<file path="config.mk">
export PLATFORM = asap7
export DESIGN_NAME = tag_alloc_ctrl
export DESIGN_NICKNAME = d
export VERILOG_FILES = /design/src/rtl/tag_pkg.sv /design/src/rtl/tag_return_queue.sv /design/src/rtl/tag_alloc_ctrl.sv
export SDC_FILE = /design/constraint.sdc
export NUM_CORES = 1
export LEC_CHECK = 0
export BUFFER_PORTS_ARGS = -buffer_cell BUFx2_ASAP7_75t_R
export CELL_PAD_IN_SITES_DETAIL_PLACEMENT = 0
export CELL_PAD_IN_SITES_GLOBAL_PLACEMENT = 1
export CORE_UTILIZATION = 42
export CORNER = BC
export DETAILED_ROUTE_END_ITERATION = 7
export GPL_ROUTABILITY_DRIVEN = 0
export PLACE_DENSITY = 0.87
export SKIP_LAST_GASP = 1
export SYNTH_ARGS = -nofsm -noshare
export SYNTH_HDL_FRONTEND = slang
export SYNTH_SLANG_ARGS = --single-unit
</file>
<file path="constraint.sdc">
# times in ps, capacitances in fF
create_clock -name clk -period 224 [get_ports clk]
set_input_delay 22.4 -clock clk [delete_from_list [all_inputs] [get_ports clk]]
set_output_delay 22.4 -clock clk [all_outputs]
set_load 0.5 [all_outputs]
</file>
<file path="src/rtl/tag_pkg.sv">
// Shared types and sizing for the physical-tag allocation controller.
package tag_pkg;

   localparam int unsigned NUM_TAGS = 128;
   localparam int unsigned TAG_W    = $clog2(NUM_TAGS) + 1;

   typedef logic [TAG_W-1:0] tag_t;

   typedef enum logic [1:0] {
      INIT,
      RUN,
      FLUSH_WAIT
   } alloc_state_e;

endpackage

</file>
<file path="src/rtl/tag_return_queue.sv">
// Two-in / one-out circular FIFO holding returned tags until they are drained
// into the free list. Pushes are accepted only while two entries are free.
module tag_return_queue #(
   parameter int unsigned DEPTH = 4,
   parameter int unsigned W     = 8,
   localparam int unsigned AW   = $clog2(DEPTH),
   localparam int unsigned CW   = AW + 1
) (
   input  logic          clk,
   input  logic          reset,
   input  logic          push_0,
   input  logic          push_1,
   input  logic [W-1:0]  data_0,
   input  logic [W-1:0]  data_1,
   input  logic          pop,
   output logic [W-1:0]  head,
   output logic [CW-1:0] count,
   output logic          ready
);

   logic [W-1:0]  mem [DEPTH];
   logic [AW-1:0] rd_ptr;
   logic [AW-1:0] wr_ptr;
   logic [CW-1:0] cnt;
   logic          acc_0;
   logic          acc_1;
   logic          do_pop;
   logic [CW-1:0] n_push;

   always_comb begin
      ready  = (CW'(DEPTH) - cnt) >= CW'(2);
      acc_0  = push_0 & ready;
      acc_1  = push_1 & ready;
      do_pop = pop & (cnt != '0);
      n_push = CW'(acc_0) + CW'(acc_1);
      head   = mem[rd_ptr];
      count  = cnt;
   end

   // Slot 1 lands behind slot 0 when both push; alone it takes slot 0's place.
   always_ff @(posedge clk) begin
      if (acc_0) mem[wr_ptr] <= data_0;
      if (acc_1) mem[acc_0 ? wr_ptr + AW'(1) : wr_ptr] <= data_1;
   end

   always_ff @(posedge clk or negedge reset) begin
      if (!reset) begin
         rd_ptr <= '0;
         wr_ptr <= '0;
         cnt    <= '0;
      end else begin
         wr_ptr <= wr_ptr + AW'(n_push);
         if (do_pop) rd_ptr <= rd_ptr + AW'(1);
         cnt <= cnt + n_push - CW'(do_pop);
      end
   end

endmodule

</file>
<file path="src/rtl/tag_alloc_ctrl.sv">
// Rename-stage tag allocator: all-or-nothing dual grant from the free list,
// return-queue drain, and post-flush allocation block. TAG_ALLOC_STATS_EN adds stall_count.
module tag_alloc_ctrl
   import tag_pkg::*;
#(
   parameter int unsigned NUM_TAGS = tag_pkg::NUM_TAGS,
   parameter int unsigned RQ_DEPTH = 4,
   parameter int unsigned TAG_W    = $clog2(NUM_TAGS) + 1
) (
   input  logic             clk,
   input  logic             reset,
   input  logic             req_valid_0,
   input  logic             req_valid_1,
   output logic             alloc_ready,
   output logic [TAG_W-1:0] alloc_tag_0,
   output logic [TAG_W-1:0] alloc_tag_1,
   input  logic             flush,
   input  logic             ret_valid_0,
   input  logic             ret_valid_1,
   input  logic [TAG_W-1:0] ret_tag_0,
   input  logic [TAG_W-1:0] ret_tag_1,
   output logic             ret_ready,
   output logic             fl_read_1,
   output logic             fl_read_2,
   input  logic [TAG_W-1:0] fl_tag_0,
   input  logic [TAG_W-1:0] fl_tag_1,
   input  logic [TAG_W-1:0] fl_num_items,
   output logic             fl_write_tag,
   output logic [TAG_W-1:0] fl_write_source
`ifdef TAG_ALLOC_STATS_EN
   ,
   output logic [31:0]      stall_count
`endif
);

   localparam int unsigned CW = $clog2(RQ_DEPTH) + 1;

   alloc_state_e     state;
   alloc_state_e     state_nxt;
   logic [1:0]       need;
   logic [CW-1:0]    rq_count;
   logic [TAG_W-1:0] rq_head;
   logic             rq_nonempty;

   tag_return_queue #(
      .DEPTH (RQ_DEPTH),
      .W     (TAG_W)
   ) u_rq (
      .clk    (clk),
      .reset  (reset),
      .push_0 (ret_valid_0),
      .push_1 (ret_valid_1),
      .data_0 (ret_tag_0),
      .data_1 (ret_tag_1),
      .pop    (rq_nonempty),
      .head   (rq_head),
      .count  (rq_count),
      .ready  (ret_ready)
   );

   always_ff @(posedge clk or negedge reset) begin
      if (!reset) state <= INIT;
      else        state <= state_nxt;
   end

   always_comb begin
      state_nxt       = state;
      need            = {1'b0, req_valid_0} + {1'b0, req_valid_1};
      rq_nonempty     = (rq_count != '0);
      alloc_ready     = 1'b0;
      alloc_tag_0     = '0;
      alloc_tag_1     = '0;
      fl_read_1       = 1'b0;
      fl_read_2       = 1'b0;
      fl_write_tag    = rq_nonempty;
      fl_write_source = rq_nonempty ? rq_head : '0;

      unique case (state)
         INIT:       state_nxt = RUN;
         RUN:        if (flush) state_nxt = FLUSH_WAIT;
         FLUSH_WAIT: if (!flush && !rq_nonempty) state_nxt = RUN;
         default:    state_nxt = INIT;
      endcase

      // Grant only when every requesting slot can be served.
      alloc_ready = (state == RUN) && !flush && (need != 2'd0) &&
                    (fl_num_items >= TAG_W'(need));
      if (alloc_ready) begin
         if (need == 2'd2) begin
            fl_read_2   = 1'b1;
            alloc_tag_0 = fl_tag_0;
            alloc_tag_1 = fl_tag_1;
         end else begin
            fl_read_1 = 1'b1;
            if (req_valid_0) alloc_tag_0 = fl_tag_0;
            else             alloc_tag_1 = fl_tag_0;
         end
      end
   end

`ifdef TAG_ALLOC_STATS_EN
   always_ff @(posedge clk or negedge reset) begin
      if (!reset) begin
         stall_count <= '0;
      end else if ((state == RUN) && (need != 2'd0) && !alloc_ready &&
                   (stall_count != '1)) begin
         stall_count <= stall_count + 32'd1;
      end
   end
`endif

endmodule

</file>
<file path="asap7_excerpts/config.mk">
# Some lines of asap7/config.mk
# The design's config.mk overrides what is set with ?=.
export DONT_USE_CELLS          = *x1p*_ASAP7* *xp*_ASAP7*
export DONT_USE_CELLS          += SDF* ICG*
export MIN_ROUTING_LAYER       ?= M2
export MIN_CLK_ROUTING_LAYER   ?= M4
export MAX_ROUTING_LAYER       ?= M7
</file>
<file path="asap7_excerpts/tech.lef">
# Some lines of asap7/lef/asap7_tech_1x_201209.lef
LAYER M1
  TYPE ROUTING ;
  DIRECTION VERTICAL ;
  PITCH 0.036 ;
  WIDTH 0.018 ;
END M1
LAYER M2
  TYPE ROUTING ;
  DIRECTION HORIZONTAL ;
  WIDTH 0.018 ;
  PITCH 0.045 0.036 ;
END M2
LAYER M3
  TYPE ROUTING ;
  DIRECTION VERTICAL ;
  PITCH 0.036 ;
  WIDTH 0.018 ;
END M3
LAYER M4
  TYPE ROUTING ;
  DIRECTION HORIZONTAL ;
  PITCH 0.048 ;
  WIDTH 0.024 ;
END M4
LAYER M5
  TYPE ROUTING ;
  DIRECTION VERTICAL ;
  PITCH 0.048 ;
  WIDTH 0.024 ;
END M5
LAYER M6
  TYPE ROUTING ;
  DIRECTION HORIZONTAL ;
  PITCH 0.064 ;
  WIDTH 0.032 ;
END M6
LAYER M7
  TYPE ROUTING ;
  DIRECTION VERTICAL ;
  PITCH 0.064 ;
  WIDTH 0.032 ;
  TYPE ROUTING ;
  DIRECTION VERTICAL ;
END M7
# Some lines of asap7/lef/asap7sc7p5t_28_R_1x_220121a.lef
SITE asap7sc7p5t
  CLASS CORE ;
  SIZE 0.054 BY 0.270 ;
END asap7sc7p5t
</file>
<file path="asap7_excerpts/setRC.tcl">
# Some lines of asap7/setRC.tcl
# kohm/um and fF/um, for estimates until the routed wires are extracted.
set_layer_rc -layer M2 -resistance 4.62311E-02 -capacitance 1.84542E-01
set_layer_rc -layer M3 -resistance 3.63251E-02 -capacitance 1.53955E-01
set_layer_rc -layer M4 -resistance 2.03083E-02 -capacitance 1.89434E-01
set_layer_rc -layer M5 -resistance 1.93005E-02 -capacitance 1.71593E-01
set_layer_rc -layer M6 -resistance 1.18619E-02 -capacitance 1.76146E-01
set_layer_rc -layer M7 -resistance 1.25311E-02 -capacitance 1.47030E-01
set_wire_rc -signal -resistance 3.23151E-02 -capacitance 1.73323E-01
set_wire_rc -clock -resistance 5.13971E-02 -capacitance 1.44549E-01
</file>
<file path="asap7_excerpts/cells.lib">
/* Excerpt of the cell library that the flow read, with its values unchanged. It holds, for a
   selection of cell families, the type with the most total area after synthesis of run 1. Some
   cells of the worst setup path after layout of run 1 are included. Delay tables are given for some
   arcs of that path, cut to the rows and columns near its slews and loads. Where several tables fit
   an arc's edges, the slowest sets its delay; tables that set no delay on this path are left out.
   Units and nominal conditions, the same in each file, are given once. Other cells, attributes and
   tables are omitted. */
/* asap7/lib/NLDM/asap7sc7p5t_AO_RVT_FF_nldm_211120.lib.gz */
library (asap7sc7p5t_AO_RVT_FF_nldm_211120) {
  delay_model : table_lookup;
  capacitive_load_unit (1,ff);
  leakage_power_unit : "1pW";
  time_unit : "1ps";
  voltage_unit : "1V";
  input_threshold_pct_fall : 50;
  input_threshold_pct_rise : 50;
  nom_temperature : 0;
  nom_voltage : 0.77;
  output_threshold_pct_fall : 50;
  output_threshold_pct_rise : 50;
  slew_lower_threshold_pct_fall : 10;
  slew_lower_threshold_pct_rise : 10;
  slew_upper_threshold_pct_fall : 90;
  slew_upper_threshold_pct_rise : 90;
  operating_conditions (PVT_0P77V_0C) {
    process : 1;
    temperature : 0;
    voltage : 0.77;
  }
  cell (AO22x1_ASAP7_75t_R) {
    area : 0.13122;
    leakage_power () {
      value : 71.8776;
    }
    pin (Y) {
      direction : output;
      function : "(A1 * A2) + (B1 * B2)";
    }
    pin (A1) {
      direction : input;
      capacitance : 0.415121;
      rise_capacitance : 0.415121;
      fall_capacitance : 0.414887;
    }
    pin (A2) {
      direction : input;
      capacitance : 0.451093;
      rise_capacitance : 0.445555;
      fall_capacitance : 0.451093;
    }
    pin (B1) {
      direction : input;
      capacitance : 0.439486;
      rise_capacitance : 0.439486;
      fall_capacitance : 0.434294;
    }
    pin (B2) {
      direction : input;
      capacitance : 0.466129;
      rise_capacitance : 0.466129;
      fall_capacitance : 0.465552;
    }
  }
}
/* asap7/lib/NLDM/asap7sc7p5t_INVBUF_RVT_FF_nldm_220122.lib.gz */
library (asap7sc7p5t_INVBUF_RVT_FF_nldm_211120) {
  lu_table_template (delay_template_7x7_x1) {
    variable_1 : input_net_transition;
    variable_2 : total_output_net_capacitance;
  }
  cell (BUFx2_ASAP7_75t_R) {
    area : 0.0729;
    pin (Y) {
      direction : output;
      function : "A";
      timing () {
        related_pin : "A";
        timing_sense : positive_unate;
        timing_type : combinational;
        cell_fall (delay_template_7x7_x1) {
          index_1 ("5, 10, 20");
          index_2 ("1.44, 2.88");
          values ( \
            "13.3951, 15.6055", \
            "15.033, 17.2451", \
            "18.1586, 20.3794" \
          );
        }
      }
    }
    pin (A) {
      direction : input;
      capacitance : 0.577042;
      rise_capacitance : 0.577042;
      fall_capacitance : 0.576706;
    }
  }
  cell (INVx1_ASAP7_75t_R) {
    area : 0.04374;
    pin (Y) {
      direction : output;
      function : "!A";
      timing () {
        related_pin : "A";
        timing_sense : negative_unate;
        timing_type : combinational;
        cell_fall (delay_template_7x7_x1) {
          index_1 ("10, 20");
          index_2 ("2.88, 5.76, 11.52");
          values ( \
            "11.3697, 17.9746, 31.2557", \
            "14.3589, 21.2492, 34.4354" \
          );
        }
      }
    }
    pin (A) {
      direction : input;
      capacitance : 0.683716;
      rise_capacitance : 0.683678;
      fall_capacitance : 0.683716;
    }
  }
}
/* asap7/lib/NLDM/asap7sc7p5t_OA_RVT_FF_nldm_211120.lib.gz */
library (asap7sc7p5t_OA_RVT_FF_nldm_211120) {
  lu_table_template (delay_template_7x7_x1) {
    variable_1 : input_net_transition;
    variable_2 : total_output_net_capacitance;
  }
  cell (OA211x2_ASAP7_75t_R) {
    area : 0.11664;
    leakage_power () {
      value : 109.87;
    }
    pin (Y) {
      direction : output;
      function : "(A1 * B * C) + (A2 * B * C)";
      timing () {
        related_pin : "B";
        timing_sense : positive_unate;
        timing_type : combinational;
        when : "(A1 * A2 * C)";
        cell_fall (delay_template_7x7_x1) {
          index_1 ("5, 10, 20");
          index_2 ("2.88, 5.76, 11.52, 23.04");
          values ( \
            "28.4498, 33.0229, 40.6906, 54.6497", \
            "30.0301, 34.6137, 42.2793, 56.2518", \
            "33.1619, 37.7473, 45.4664, 59.4371" \
          );
        }
      }
    }
    pin (A1) {
      direction : input;
      capacitance : 0.541166;
      rise_capacitance : 0.536639;
      fall_capacitance : 0.541166;
    }
    pin (A2) {
      direction : input;
      capacitance : 0.570419;
      rise_capacitance : 0.570067;
      fall_capacitance : 0.570419;
    }
    pin (B) {
      direction : input;
      capacitance : 0.437017;
      rise_capacitance : 0.437017;
      fall_capacitance : 0.430291;
    }
    pin (C) {
      direction : input;
      capacitance : 0.447261;
      rise_capacitance : 0.447261;
      fall_capacitance : 0.439142;
    }
  }
}
/* asap7/lib/NLDM/asap7sc7p5t_SIMPLE_RVT_FF_nldm_211120.lib.gz */
library (asap7sc7p5t_SIMPLE_RVT_FF_nldm_250407) {
  lu_table_template (delay_template_7x7) {
    variable_1 : input_net_transition;
    variable_2 : total_output_net_capacitance;
  }
  cell (AND2x2_ASAP7_75t_R) {
    area : 0.08748;
    cell_leakage_power : 91.3895;
    leakage_power () {
      value : 91.3895;
    }
    pin (Y) {
      direction : output;
      function : "(A * B)";
    }
    pin (A) {
      direction : input;
      capacitance : 0.565527;
      rise_capacitance : 0.565527;
      fall_capacitance : 0.554236;
    }
    pin (B) {
      direction : input;
      capacitance : 0.577011;
      rise_capacitance : 0.576139;
      fall_capacitance : 0.577011;
    }
  }
  cell (AND3x1_ASAP7_75t_R) {
    area : 0.08748;
    pin (Y) {
      direction : output;
      function : "(A * B * C)";
      timing () {
        related_pin : "C";
        timing_sense : positive_unate;
        timing_type : combinational;
        cell_fall (delay_template_7x7) {
          index_1 ("10, 20");
          index_2 ("1.44, 2.88");
          values ( \
            "15.0537, 18.5917", \
            "17.9579, 21.5274" \
          );
        }
      }
    }
    pin (A) {
      direction : input;
      capacitance : 0.653322;
      rise_capacitance : 0.652422;
      fall_capacitance : 0.653322;
    }
    pin (B) {
      direction : input;
      capacitance : 0.612447;
      rise_capacitance : 0.612447;
      fall_capacitance : 0.601276;
    }
    pin (C) {
      direction : input;
      capacitance : 0.645417;
      rise_capacitance : 0.645417;
      fall_capacitance : 0.633478;
    }
  }
  cell (NAND2x1_ASAP7_75t_R) {
    area : 0.08748;
    cell_leakage_power : 73.0228;
    leakage_power () {
      value : 73.0228;
    }
    pin (Y) {
      direction : output;
      function : "(!A) + (!B)";
    }
    pin (A) {
      direction : input;
      capacitance : 1.07898;
      rise_capacitance : 1.07898;
      fall_capacitance : 1.04531;
    }
    pin (B) {
      direction : input;
      capacitance : 1.08055;
      rise_capacitance : 1.07894;
      fall_capacitance : 1.08055;
    }
  }
}
/* asap7/lib/NLDM/asap7sc7p5t_SEQ_RVT_FF_nldm_220123.lib */
library (asap7sc7p5t_SEQ_RVT_FF_nldm_220123) {
  lu_table_template (delay_template_7x7) {
    variable_1 : input_net_transition;
    variable_2 : total_output_net_capacitance;
  }
  cell (DFFASRHQNx1_ASAP7_75t_R) {
    area : 0.37908;
    pin (QN) {
      direction : output;
      function : "IQN";
      timing () {
        related_pin : "CLK";
        timing_sense : non_unate;
        timing_type : rising_edge;
        cell_rise (delay_template_7x7) {
          index_1 ("10, 20, 40, 80");
          index_2 ("1.44, 2.88, 5.76");
          values ( \
            "42.001, 47.8334, 57.5094", \
            "44.7092, 50.5411, 60.2201", \
            "48.6359, 54.4694, 64.1477", \
            "53.786, 59.6159, 69.2883" \
          );
        }
      }
    }
    pin (CLK) {
      direction : input;
      capacitance : 0.503152;
      rise_capacitance : 0.503152;
      fall_capacitance : 0.502958;
    }
    pin (D) {
      direction : input;
      capacitance : 0.623429;
      rise_capacitance : 0.623429;
      fall_capacitance : 0.620511;
    }
    pin (RESETN) {
      direction : input;
      capacitance : 0.802909;
      rise_capacitance : 0.802909;
      fall_capacitance : 0.800303;
    }
    pin (SETN) {
      direction : input;
      capacitance : 1.16446;
      rise_capacitance : 1.16211;
      fall_capacitance : 1.16446;
    }
    ff (IQN,IQNN) {
      clear : "!SETN";
      clocked_on : "CLK";
      next_state : "!D";
      preset : "!RESETN";
    }
  }
  cell (DFFHQNx1_ASAP7_75t_R) {
    area : 0.2916;
    leakage_power () {
      value : 150.698;
    }
    pin (QN) {
      direction : output;
      function : "IQN";
    }
    pin (CLK) {
      direction : input;
      capacitance : 0.52201;
      rise_capacitance : 0.517449;
      fall_capacitance : 0.52201;
    }
    pin (D) {
      direction : input;
      capacitance : 0.62135;
      rise_capacitance : 0.62135;
      fall_capacitance : 0.619256;
    }
    ff (IQN,IQNN) {
      clocked_on : "CLK";
      next_state : "!D";
    }
  }
}
</file>
### The excerpt's cells in the synthesized netlist of run 1

Instances and area
* DFFHQNx1: number 32, area of all instances 9.331 µm²
* DFFASRHQNx1: number 9, area of all instances 3.412 µm²
* AO22x1: number 24, area of all instances 3.149 µm²
* AND2x2: number 32, area of all instances 2.799 µm²
* OA211x2: number 24, area of all instances 2.799 µm²
* NAND2x1: number 28, area of all instances 2.449 µm²
* INVx1: number 35, area of all instances 1.531 µm²
* AND3x1: number 7, area of all instances 0.612 µm²
* BUFx2: number 7, area of all instances 0.510 µm²
* types not in the excerpt (30): number 109, area of all instances 11.912 µm²
* total: number 307, area of all instances 38.506 µm²

### Cell delays on the worst setup path of the routed design of run 1

Loads are pin plus wire capacitance. Wire resistance can move a delay away from a plain table lookup.

* path kind: register to output
* launch clock arrival: 40.1 ps

Arcs
* DFFASRHQNx1: timing arc CLK->QN, edge in and out rise->rise, input wire delay 0.0 ps, input slew 30.1 ps, fanout 2, load capacitance 1.48 fF, cell delay 46.8 ps, output arrival 87.0 ps
* INVx1: timing arc A->Y, edge in and out rise->fall, input wire delay 0.1 ps, input slew 18.6 ps, fanout 4, load capacitance 3.05 fF, cell delay 14.3 ps, output arrival 101.3 ps
* AND3x1: timing arc C->Y, edge in and out fall->fall, input wire delay 0.2 ps, input slew 19.2 ps, fanout 4, load capacitance 2.52 fF, cell delay 20.2 ps, output arrival 121.7 ps
* OA211x2: timing arc B->Y, edge in and out fall->fall, input wire delay 0.3 ps, input slew 15.4 ps, fanout 9, load capacitance 6.18 fF, cell delay 36.4 ps, output arrival 158.5 ps
* AND2x2: timing arc A->Y, edge in and out fall->fall, input wire delay 1.3 ps, input slew 24.1 ps, fanout 1, load capacitance 0.80 fF, cell delay 19.9 ps, output arrival 179.6 ps
* BUFx2: timing arc A->Y, edge in and out fall->fall, input wire delay 0.1 ps, input slew 6.0 ps, fanout 1, load capacitance 0.67 fF, cell delay 12.5 ps, output arrival 192.2 ps

* arrival time: 192.3 ps
* data required time: 201.6 ps
* setup slack: 9.3 ps

==> results.py, run 1 <==
metrics = {
    "critical_path": {
        "r2r_cells": 6,
        "crit_family": "flip-flops",
        "cp_max_fo": 9,
        "cp_cell_sequence": "INVx1 -> AND3x1 -> OA211x2 -> AND2x2 -> BUFx2",
        "crit_buf_inv": 2,
        "regToRegStartpoint": "u_rq.count[0]",
        "worstPathRequired_ps": 202,
        "start_kind": "flop",
        "reg2reg_setup_slack_ps": 22,
        "critical_path_class": "reg2out",
        "r2r_end": "u_rq.mem[0][6]",
        "slowest_delay_ps": 47,
        "critPathCaptureType": "primary output",
        "crit_slowest_cell": "DFFASRHQNx1",
        "arrival_ps": 192,
    },
    "finish": {
        "nFillCells": 486,
        "seqCellArea_um2": 12.74,
        "multiInputGateArea_um2": 22.79,
        "finalNonFillerCells": 475,
        "fin_area_um2": 47.46,
        "layout_commonest_cell": "BUFx2",
        "fin_nets": 451,
        "mostFrequentLayoutCells": "BUFx2 (92), INVx1 (35), AND2x2 (32), DFFHQNx1 (32), AO21x1 (31)",
        "area_growth_pct": 23.25,
        "drive_gt1_share_pct": 53.09,
        "diodes": 0,
    },
    "synthesis": {
        "syn_area_per_cell_um2": 0.1254,
        "yosysSeqAreaShare_pct": 33.09,
        "ys_types": 39,
        "synth-seq-cells": 41,
        "syn_area_um2": 38.51,
        "synthArstFlopShare_pct": 21.95,
        "yosysWarnings": 1,
        "ys.flop_type": "DFFHQNx1",
        "synthCells": 307,
    },
    "hold_path": {
        "min_path_type": "in2reg",
        "worstHoldEndpoint": "u_rq.mem[3][6]",
        "hold_depth": 2,
        "hold_start": "ret_tag_0[6]",
    },
    "floorplan": {
        "die_y_um": 11.57,
        "fp.dieW_um": 11.57,
        "core-area_um2": 89.81,
        "io_pins": 76,
        "dieArea_um2": 134.0,
        "start_util_pct": 42.87,
        "row_count": 35,
    },
    "global_route": {
        "grt_pass1_wl_mm": 1.376,
        "use_m4_pct": 1.962,
        "use_m3_pct": 14.47,
        "grt_pass1_vias": 2936,
        "track_usage_pct": 7.744,
        "overflow": 0,
        "globalRoutem2Util_pct": 19.22,
        "busiest_layer": "M2",
        "grt_max_degree": 19,
    },
    "pwr": {
        "p_total_mw": 1.879,
        "peakVddDrop_mv": 8.113,
        "powerDensity_nw_per_um2": 39590,
        "leakage_nw": 27.85,
    },
    "sta": {
        "tightest_slew_ps": 64.16,
        "tns_ps": 0,
        "post-route-period-util_pct": 95.83,
        "rsz0062_at_grt": "no",
        "hold_violations": 0,
        "clock_skew_ps": 3.661,
        "setup_viol": 0,
        "max-slew-margin-rel_pct": 79.95,
        "period_minus_slack_ps": 214.7,
        "fmax_ghz": 4.658,
        "drv_slew": 0,
    },
    "clock_tree": {
        "root_buffer": "BUFx2",
        "cts_buffers": 5,
        "cts_buffer_depth": 2,
        "clk_latency_ps": 41,
        "cts.sinks": 41,
        "tritoncts": "built",
        "clkTransAtPathRegs_ps": 31,
        "cts_max_level": 2,
    },
    "placement": {
        "port_buffers": 75,
        "dp.cells": 453,
        "dpl_cell_area_um2": 45.77,
        "place_hpwl_um": 660.8,
    },
    "routing": {
        "via_per_inst": 6.436,
        "ant_nets": 0,
        "wl_um": 847,
        "vias": 3057,
        "wl_per_cell_um": 1.783,
        "drtIter0Drc": 73,
        "drtPass1Iterations": 2,
        "drc": 0,
    },
    "run": {
        "drv_cap": 0,
    },
    "status": {
        "outcome": "complete, no violations",
    },
}
## logic make-up after synthesis
kind of cell	after synthesis	synth area share [%]
AOI/OAI and AO/OA	117	33.78
and+or+nand+nor	89	22.15
DFF	41	33.09
adders and majority gates	2	0.6816
other	1	0.1136
buffers and inverters	51	7.649
xor gates and xnor gates	6	2.537
## cell usage after synthesis (all sizes together) (4+ instances only)
master / number / area (um2)
AO21: 39 / 3.528
INV: 36 / 1.589
AND2: 34 / 3.091
DFFHQN: 32 / 9.331
NAND2: 29 / 2.595
AO22: 24 / 3.149
OA211: 24 / 2.799
OA21: 19 / 1.939
BUF: 15 / 1.356
AND3: 9 / 0.9185
DFFASRHQN: 9 / 3.412
NOR2: 6 / 0.6415
OA22: 4 / 0.5832
OR2: 4 / 0.3499
XNOR2: 4 / 0.6561
## final cells by class
type	instances	share of cell area, %
Clock inverter	3	0.5530
Timing Repair Buffer	97	15.33
Tie cell	9	0.8295
Inverter	36	3.349
Clock buffer	5	0.7680
Tap cell	70	4.301
Sequential cell	41	26.85
Multi-Input combinational cell	214	48.02
## worst register-to-register path: stages (launching register included)
cell	delay, ps
DFFASRHQNx1	56
OA211x2	27
AO31x2	25
AND2x4	23
OA21x2	26
NOR2x2	18
AO21x2	20
## registers in the layout (all words and copies together), names as in the netlist
name	count
state	2
u_rq.count	3
u_rq.mem	32
u_rq.rd_ptr	2
u_rq.wr_ptr	2
## worst max path at each step
stage,start,endpoint,cells past startpoint
floorplan,u_rq.count[2],u_rq.mem[0][0],6
global placement,u_rq.count[2],u_rq.mem[2][3],6
detailed placement,u_rq.count[0],u_rq.mem[0][5],6
CTS,state[0],alloc_tag_0[4],5
global route,u_rq.count[2],fl_write_source[2],5
finish,state[0],alloc_tag_1[1],5
## power by group
group	switching, mW	internal, mW	leakage [nW]
Combinational	0.491	0.629	21.5
Sequential	0.0872	0.526	5.91
Clock	0.105	0.0403	0.413
## layer usage
metal | routed length (um) | vias up
M7 | 0 | -
M6 | 0 | 0
M5 | 31 | 0
M4 | 73 | 36
M3 | 374 | 173
M2 | 366 | 1603
M1 | - | 1245
## stage by stage
stage               worst slack (ps)  utilization, %  hold slack (ps)
floorplan                      19.67               -            5.497
global placement               26.33           50.96            27.23
detailed placement             22.99           50.96            27.25
CTS                            4.934           52.74           0.1189
global route                  0.9956           52.84            1.349
finish                         9.336           52.84            3.209
## timing repair
action,in CTS,in global routing
setup buffers,2,0
pin swaps,0,1
hold endpoints to repair,17,1
setup endpoints to repair,8,9
gates resized for setup,0,1
hold buffers,11,1
cloned,0,0
No activity file was read; power rests on OpenSTA's default activity.
==> run 2, diff against run 1 <==
Settings changed: CELL_PAD_IN_SITES_DETAIL_PLACEMENT 0 to 1, CORE_UTILIZATION 42 to 40, PLACE_DENSITY 0.87 to 0.84.
==> run 2 against run 1 <==
Via count hardly changed. Core utilization is 2.7 points lower. Clock-buffer cell count is 2 higher. Die area is 4.1% higher. Global-route usage is 0.22 points higher. Critical path depth stayed put. Final area is 0.46% higher. Worst hold slack better by 0.56 ps. Setup slack better by 0.83 ps. Clock skew is 0.72 ps higher. Critical endpoint is now fl_write_source[2]. Largest cell class unchanged.
==> results.py, run 2 (synthesized netlist as in run 1, its figures left out) <==
metrics = {
    "sta": {
        "drv_slew": 0,
        "hold_violations": 0,
        "tns_ps": 0,
        "rsz0062_at_grt": "no",
        "tightest_slew_ps": 63.03,
        "clock_skew_ps": 4.381,
        "max-slew-margin-rel_pct": 80.30,
        "period_minus_slack_ps": 213.8,
        "fmax_ghz": 4.677,
        "setup_viol": 0,
        "setup_ws_ps": 10.16,
        "post-route-period-util_pct": 95.46,
    },
    "finish": {
        "drive_gt1_share_pct": 52.85,
        "nFillCells": 687,
        "finalNonFillerCells": 475,
        "diodes": 0,
        "fin_nets": 449,
        "mostFrequentLayoutCells": "BUFx2 (92), INVx1 (35), AND2x2 (32), DFFHQNx1 (32), AO21x1 (31)",
        "area_growth_pct": 23.82,
        "largest_register": "u_rq.mem",
        "layout_commonest_cell": "BUFx2",
        "largest_reg_flops": 32,
        "seqCellArea_um2": 12.74,
        "fin_util_pct": 50.18,
        "multiInputGateArea_um2": 22.79,
    },
    "critical_path": {
        "crit_start": "u_rq.rd_ptr[1]",
        "worstPathRequired_ps": 202,
        "critPathCaptureType": "primary output",
        "critical_path_class": "reg2out",
        "cp_max_fo": 33,
        "regToRegStartpoint": "u_rq.count[1]",
        "arrival_ps": 191,
        "start_kind": "flop",
    },
    "routing": {
        "drc": 0,
        "vias": 3059,
        "drtPass1Iterations": 4,
        "ant_nets": 0,
        "via_per_inst": 6.440,
        "wl_um": 897,
        "wl_per_cell_um": 1.888,
        "drtIter0Drc": 66,
    },
    "floorplan": {
        "row_count": 36,
        "core-area_um2": 95.00,
        "die_y_um": 11.81,
        "io_pins": 76,
        "dieArea_um2": 139.5,
        "start_util_pct": 40.53,
        "fp.dieW_um": 11.81,
    },
    "run": {
        "drv_cap": 0,
    },
    "placement": {
        "port_buffers": 75,
        "pre_cts_slack_ps": 18.14,
        "place_hpwl_um": 720.7,
        "dp.cells": 455,
    },
    "clock_tree": {
        "cts_max_level": 2,
        "clkTransAtPathRegs_ps": 31,
        "cts_buffer_depth": 2,
        "tritoncts": "built",
        "cts.sinks": 41,
        "root_buffer": "BUFx2",
        "clk_latency_ps": 41,
        "cts_buffers": 5,
    },
    "pwr": {
        "powerDensity_nw_per_um2": 40400,
        "peakVddDrop_mv": 9.500,
        "leakage_nw": 28.07,
    },
    "hold_path": {
        "hold_start": "ret_tag_0[6]",
        "min_path_type": "in2reg",
    },
    "status": {
        "outcome": "complete, no violations",
    },
    "global_route": {
        "overflow": 0,
        "grt_pass1_wl_mm": 1.442,
        "track_usage_pct": 7.962,
        "grt_pass1_vias": 3112,
        "grt_max_degree": 34,
    },
}
## run 2: critical path, stage by stage, from the launching register on
cell and delay [ps]:
DFFASRHQNx1 45, BUFx4f 30, NAND2x1 17, OA211x2 23, OA21x2 16, BUFx2 12
## run 2: area by class of cell
type / instances / share of cell area [%]
repair buffers: 95 / 14.83
flip-flops and latches: 41 / 26.73
clock buffers: 7 / 1.927
multi-input cells: 214 / 47.80
tie cells: 9 / 0.8257
well taps: 72 / 4.404
inverters: 36 / 3.333
clock inverters: 1 / 0.1529
## run 2: power breakdown
group | leakage [nW] | total, mW | switching (mW) | internal [mW]
Clock | 0.810 | 0.203 | 0.0996 | 0.103
Sequential | 5.91 | 0.612 | 0.0866 | 0.526
Combinational | 21.3 | 1.11 | 0.492 | 0.619
Total | 28.1 | 1.93 | 0.678 | 1.25
## run 2: metal layers
metal	global-route usage, %	wire (um)	up-vias
M7	0	0	-
M6	0	0	0
M5	2.530	38	0
M4	1.948	71	37
M3	15.96	409	136
M2	18.44	377	1645
M1	-	-	1241
## run 2: timing repair
action                     in CTS  in global routing
setup buffers                   0                  0
hold endpoints to repair       17                  1
gates resized for setup         0                  3
hold buffers                   11                  1
setup endpoints to repair       0                 13
## run 2: through the flow
step,cell area [um2],power (mW),hold slack (ps)
after floorplan,38.86,1.559,5.497
after global placement,45.77,1.718,27.38
after detailed placement,45.77,1.734,27.35
after CTS,47.56,1.935,1.488
after global routing,47.68,2.001,2.100
final,47.68,1.926,3.765
## run 2: worst paths after layout
kind,to,slack (ps),depth (start not counted)
max,fl_write_source[2],10,5
min,u_rq.mem[3][6],4,2
max reg2reg,u_rq.mem[0][1],17,6
min reg2reg,u_rq.mem[2][1],46,2
max in group asynchronous,u_rq.rd_ptr[0],198,4
min in group asynchronous,u_rq.wr_ptr[0],10,4
==> run 3, diff against run 2 <==
Settings changed: CTS_BUF_LIST set to BUFx8_ASAP7_75t_R.
Clock period 224 ps to 247 ps, I/O delays scaled along.
==> run 3 against run 2 <==
Via count is 0.39% lower. Power is 10% lower. Setup slack better by 12 ps. Die area did not move. Clock skew decreased by 2.5 ps. Critical path depth down 1. Critical endpoint is now fl_write_source[5]. Largest cell class unchanged. Highest routed layer unchanged.
==> results.py, run 3 (synthesized netlist as in run 1, its figures left out) <==
metrics = {
    "global_route": {
        "grt_pass1_vias": 3058,
        "grt_pass1_wl_mm": 1.465,
        "track_usage_pct": 8.153,
        "overflow": 0,
        "grt_max_degree": 34,
    },
    "pwr": {
        "peakVddDrop_mv": 7.458,
        "switching_share_pct": 35.31,
        "leakage_nw": 27.07,
        "seq_power_share_pct": 33.2,
        "combinationalPowerShare_pct": 56.3,
        "p_int_mw": 1.119,
        "clock_power_share_pct": 10.5,
        "power.net_switching_mw": 0.6105,
        "powerDensity_nw_per_um2": 37230,
    },
    "sta": {
        "rsz0062_at_grt": "no",
        "setup_viol": 0,
        "tns_ps": 0,
        "max-slew-margin-rel_pct": 75.33,
        "fmax_ghz": 4.454,
        "clock_skew_ps": 1.844,
        "hold_violations": 0,
        "tightest_slew_ps": 78.95,
        "drv_slew": 0,
        "whs_ps": 6.624,
        "period_minus_slack_ps": 224.5,
        "post-route-period-util_pct": 90.89,
    },
    "clock_tree": {
        "cts_setup_buffers": 0,
        "cts_buffers": 5,
        "cts_max_level": 2,
        "clkTransAtPathRegs_ps": 13,
        "clk_latency_ps": 37,
        "cts.sinks": 41,
        "root_buffer": "BUFx8",
        "cts_buffer_depth": 2,
        "tritoncts": "built",
    },
    "critical_path": {
        "start_kind": "flop",
        "crit_family": "flip-flops",
        "worstPathRequired_ps": 222,
        "crit_slowest_cell": "DFFASRHQNx1",
        "critPathCaptureType": "primary output",
        "arrival_ps": 200,
        "cp_cell_sequence": "INVx1 -> OA211x2 -> OA21x2 -> BUFx2",
        "critical_path_class": "reg2out",
        "slowest_delay_ps": 62,
        "crit_buf_inv": 2,
        "cp_max_fo": 10,
    },
    "routing": {
        "wl_um": 919,
        "drtIter0Drc": 62,
        "ant_nets": 0,
        "wl_per_cell_um": 2.002,
        "via_per_inst": 6.638,
        "drtPass1Iterations": 4,
        "vias": 3047,
        "drc": 0,
    },
    "finish": {
        "nFillCells": 665,
        "mostFrequentLayoutCells": "BUFx2 (77), INVx1 (36), AND2x2 (32), DFFHQNx1 (32), AO21x1 (31)",
        "layout_commonest_cell": "BUFx2",
        "drive_gt1_share_pct": 50.39,
        "fin_nets": 433,
        "diodes": 0,
        "largest_register": "u_rq.mem",
        "largest_reg_flops": 32,
        "area_growth_pct": 20.60,
    },
    "run": {
        "drv_cap": 0,
    },
    "floorplan": {
        "dieArea_um2": 139.5,
        "die_y_um": 11.81,
        "io_pins": 76,
        "fp.dieW_um": 11.81,
        "row_count": 36,
        "start_util_pct": 40.53,
        "core-area_um2": 95.00,
    },
    "status": {
        "outcome": "complete, no violations",
    },
    "placement": {
        "place_hpwl_um": 728.5,
        "port_buffers": 75,
    },
    "hold_path": {
        "min_path_type": "in2reg",
    },
}
==> run 3: cell count changes in the layout (fill, tap and decap cells not counted) <==
| cell | delta |
|---|---|
| BUFx2 | -15 |
| BUFx3 | -5 |
| BUFx8 | +5 |
| BUFx4f | -2 |
| AND3x1 | +1 |
| AND3x2 | -1 |
| BUFx24 | -1 |
| INVx1 | +1 |
| INVx2 | +1 |
==> run 3: metal layers <==
metal | global-route usage [%] | share of wire [%] | routed length [um]
M5 | 2.681 | 4.4 | 40
M2 | 18.81 | 41 | 377
M4 | 1.803 | 7.8 | 72
M6 | 0 | 0 | 0
M3 | 16.50 | 47 | 428
M7 | 0 | 0 | 0
==> run 3: power by group through the flow <==
stage	clock, mW	sequential, mW	combinational, mW
floorplan	0	0.550	0.864
global placement	0	0.579	0.961
detailed placement	0	0.583	0.973
CTS	0.183	0.575	0.977
global route	0.191	0.582	1.02
finish	0.182	0.574	0.973
==> run 3: path summary, 6_finish.rpt <==
check / cells past startpoint / to / from / slack [ps]
min reg2reg: 2 / u_rq.mem[2][6] / u_rq.mem[2][6] / 46
max: 4 / fl_write_source[5] / u_rq.rd_ptr[0] / 23
min in group asynchronous: 3 / u_rq.count[1] / reset / 9
max in group asynchronous: 3 / u_rq.rd_ptr[0] / reset / 226
max reg2reg: 6 / u_rq.mem[0][1] / u_rq.count[1] / 26
min: 2 / u_rq.mem[3][7] / ret_tag_1[7] / 7
==> run 3: per-stage QoR <==
stage	utilization (%)	power [mW]	std cells	worst slack, ps	instance area, um2
after CTS	48.88	1.736	459	24.13	46.44
final	48.88	1.729	459	22.51	46.44
after global routing	48.88	1.796	459	15.71	46.44
after floorplan	-	1.414	315	42.67	38.86
after detailed placement	47.62	1.556	449	23.84	45.24
after global placement	47.62	1.541	449	28.26	45.24
==> run 3: what timing repair did <==
action,in CTS,in global routing
resized for setup,0,0
hold buffers,2,0
endpoints found under the hold margin,9,0
==> run 3: area by class of cell <==
type,count,area (um2),share of cell area (%)
Clock buffer,5,0.8748,1.884
Clock inverter,3,0.1750,0.3768
Inverter,36,1.589,3.422
Multi-Input combinational cell,214,22.77,49.04
Sequential cell,41,12.74,27.44
Tap cell,72,2.100,4.521
Tie cell,9,0.3937,0.8477
Timing Repair Buffer,79,5.788,12.46
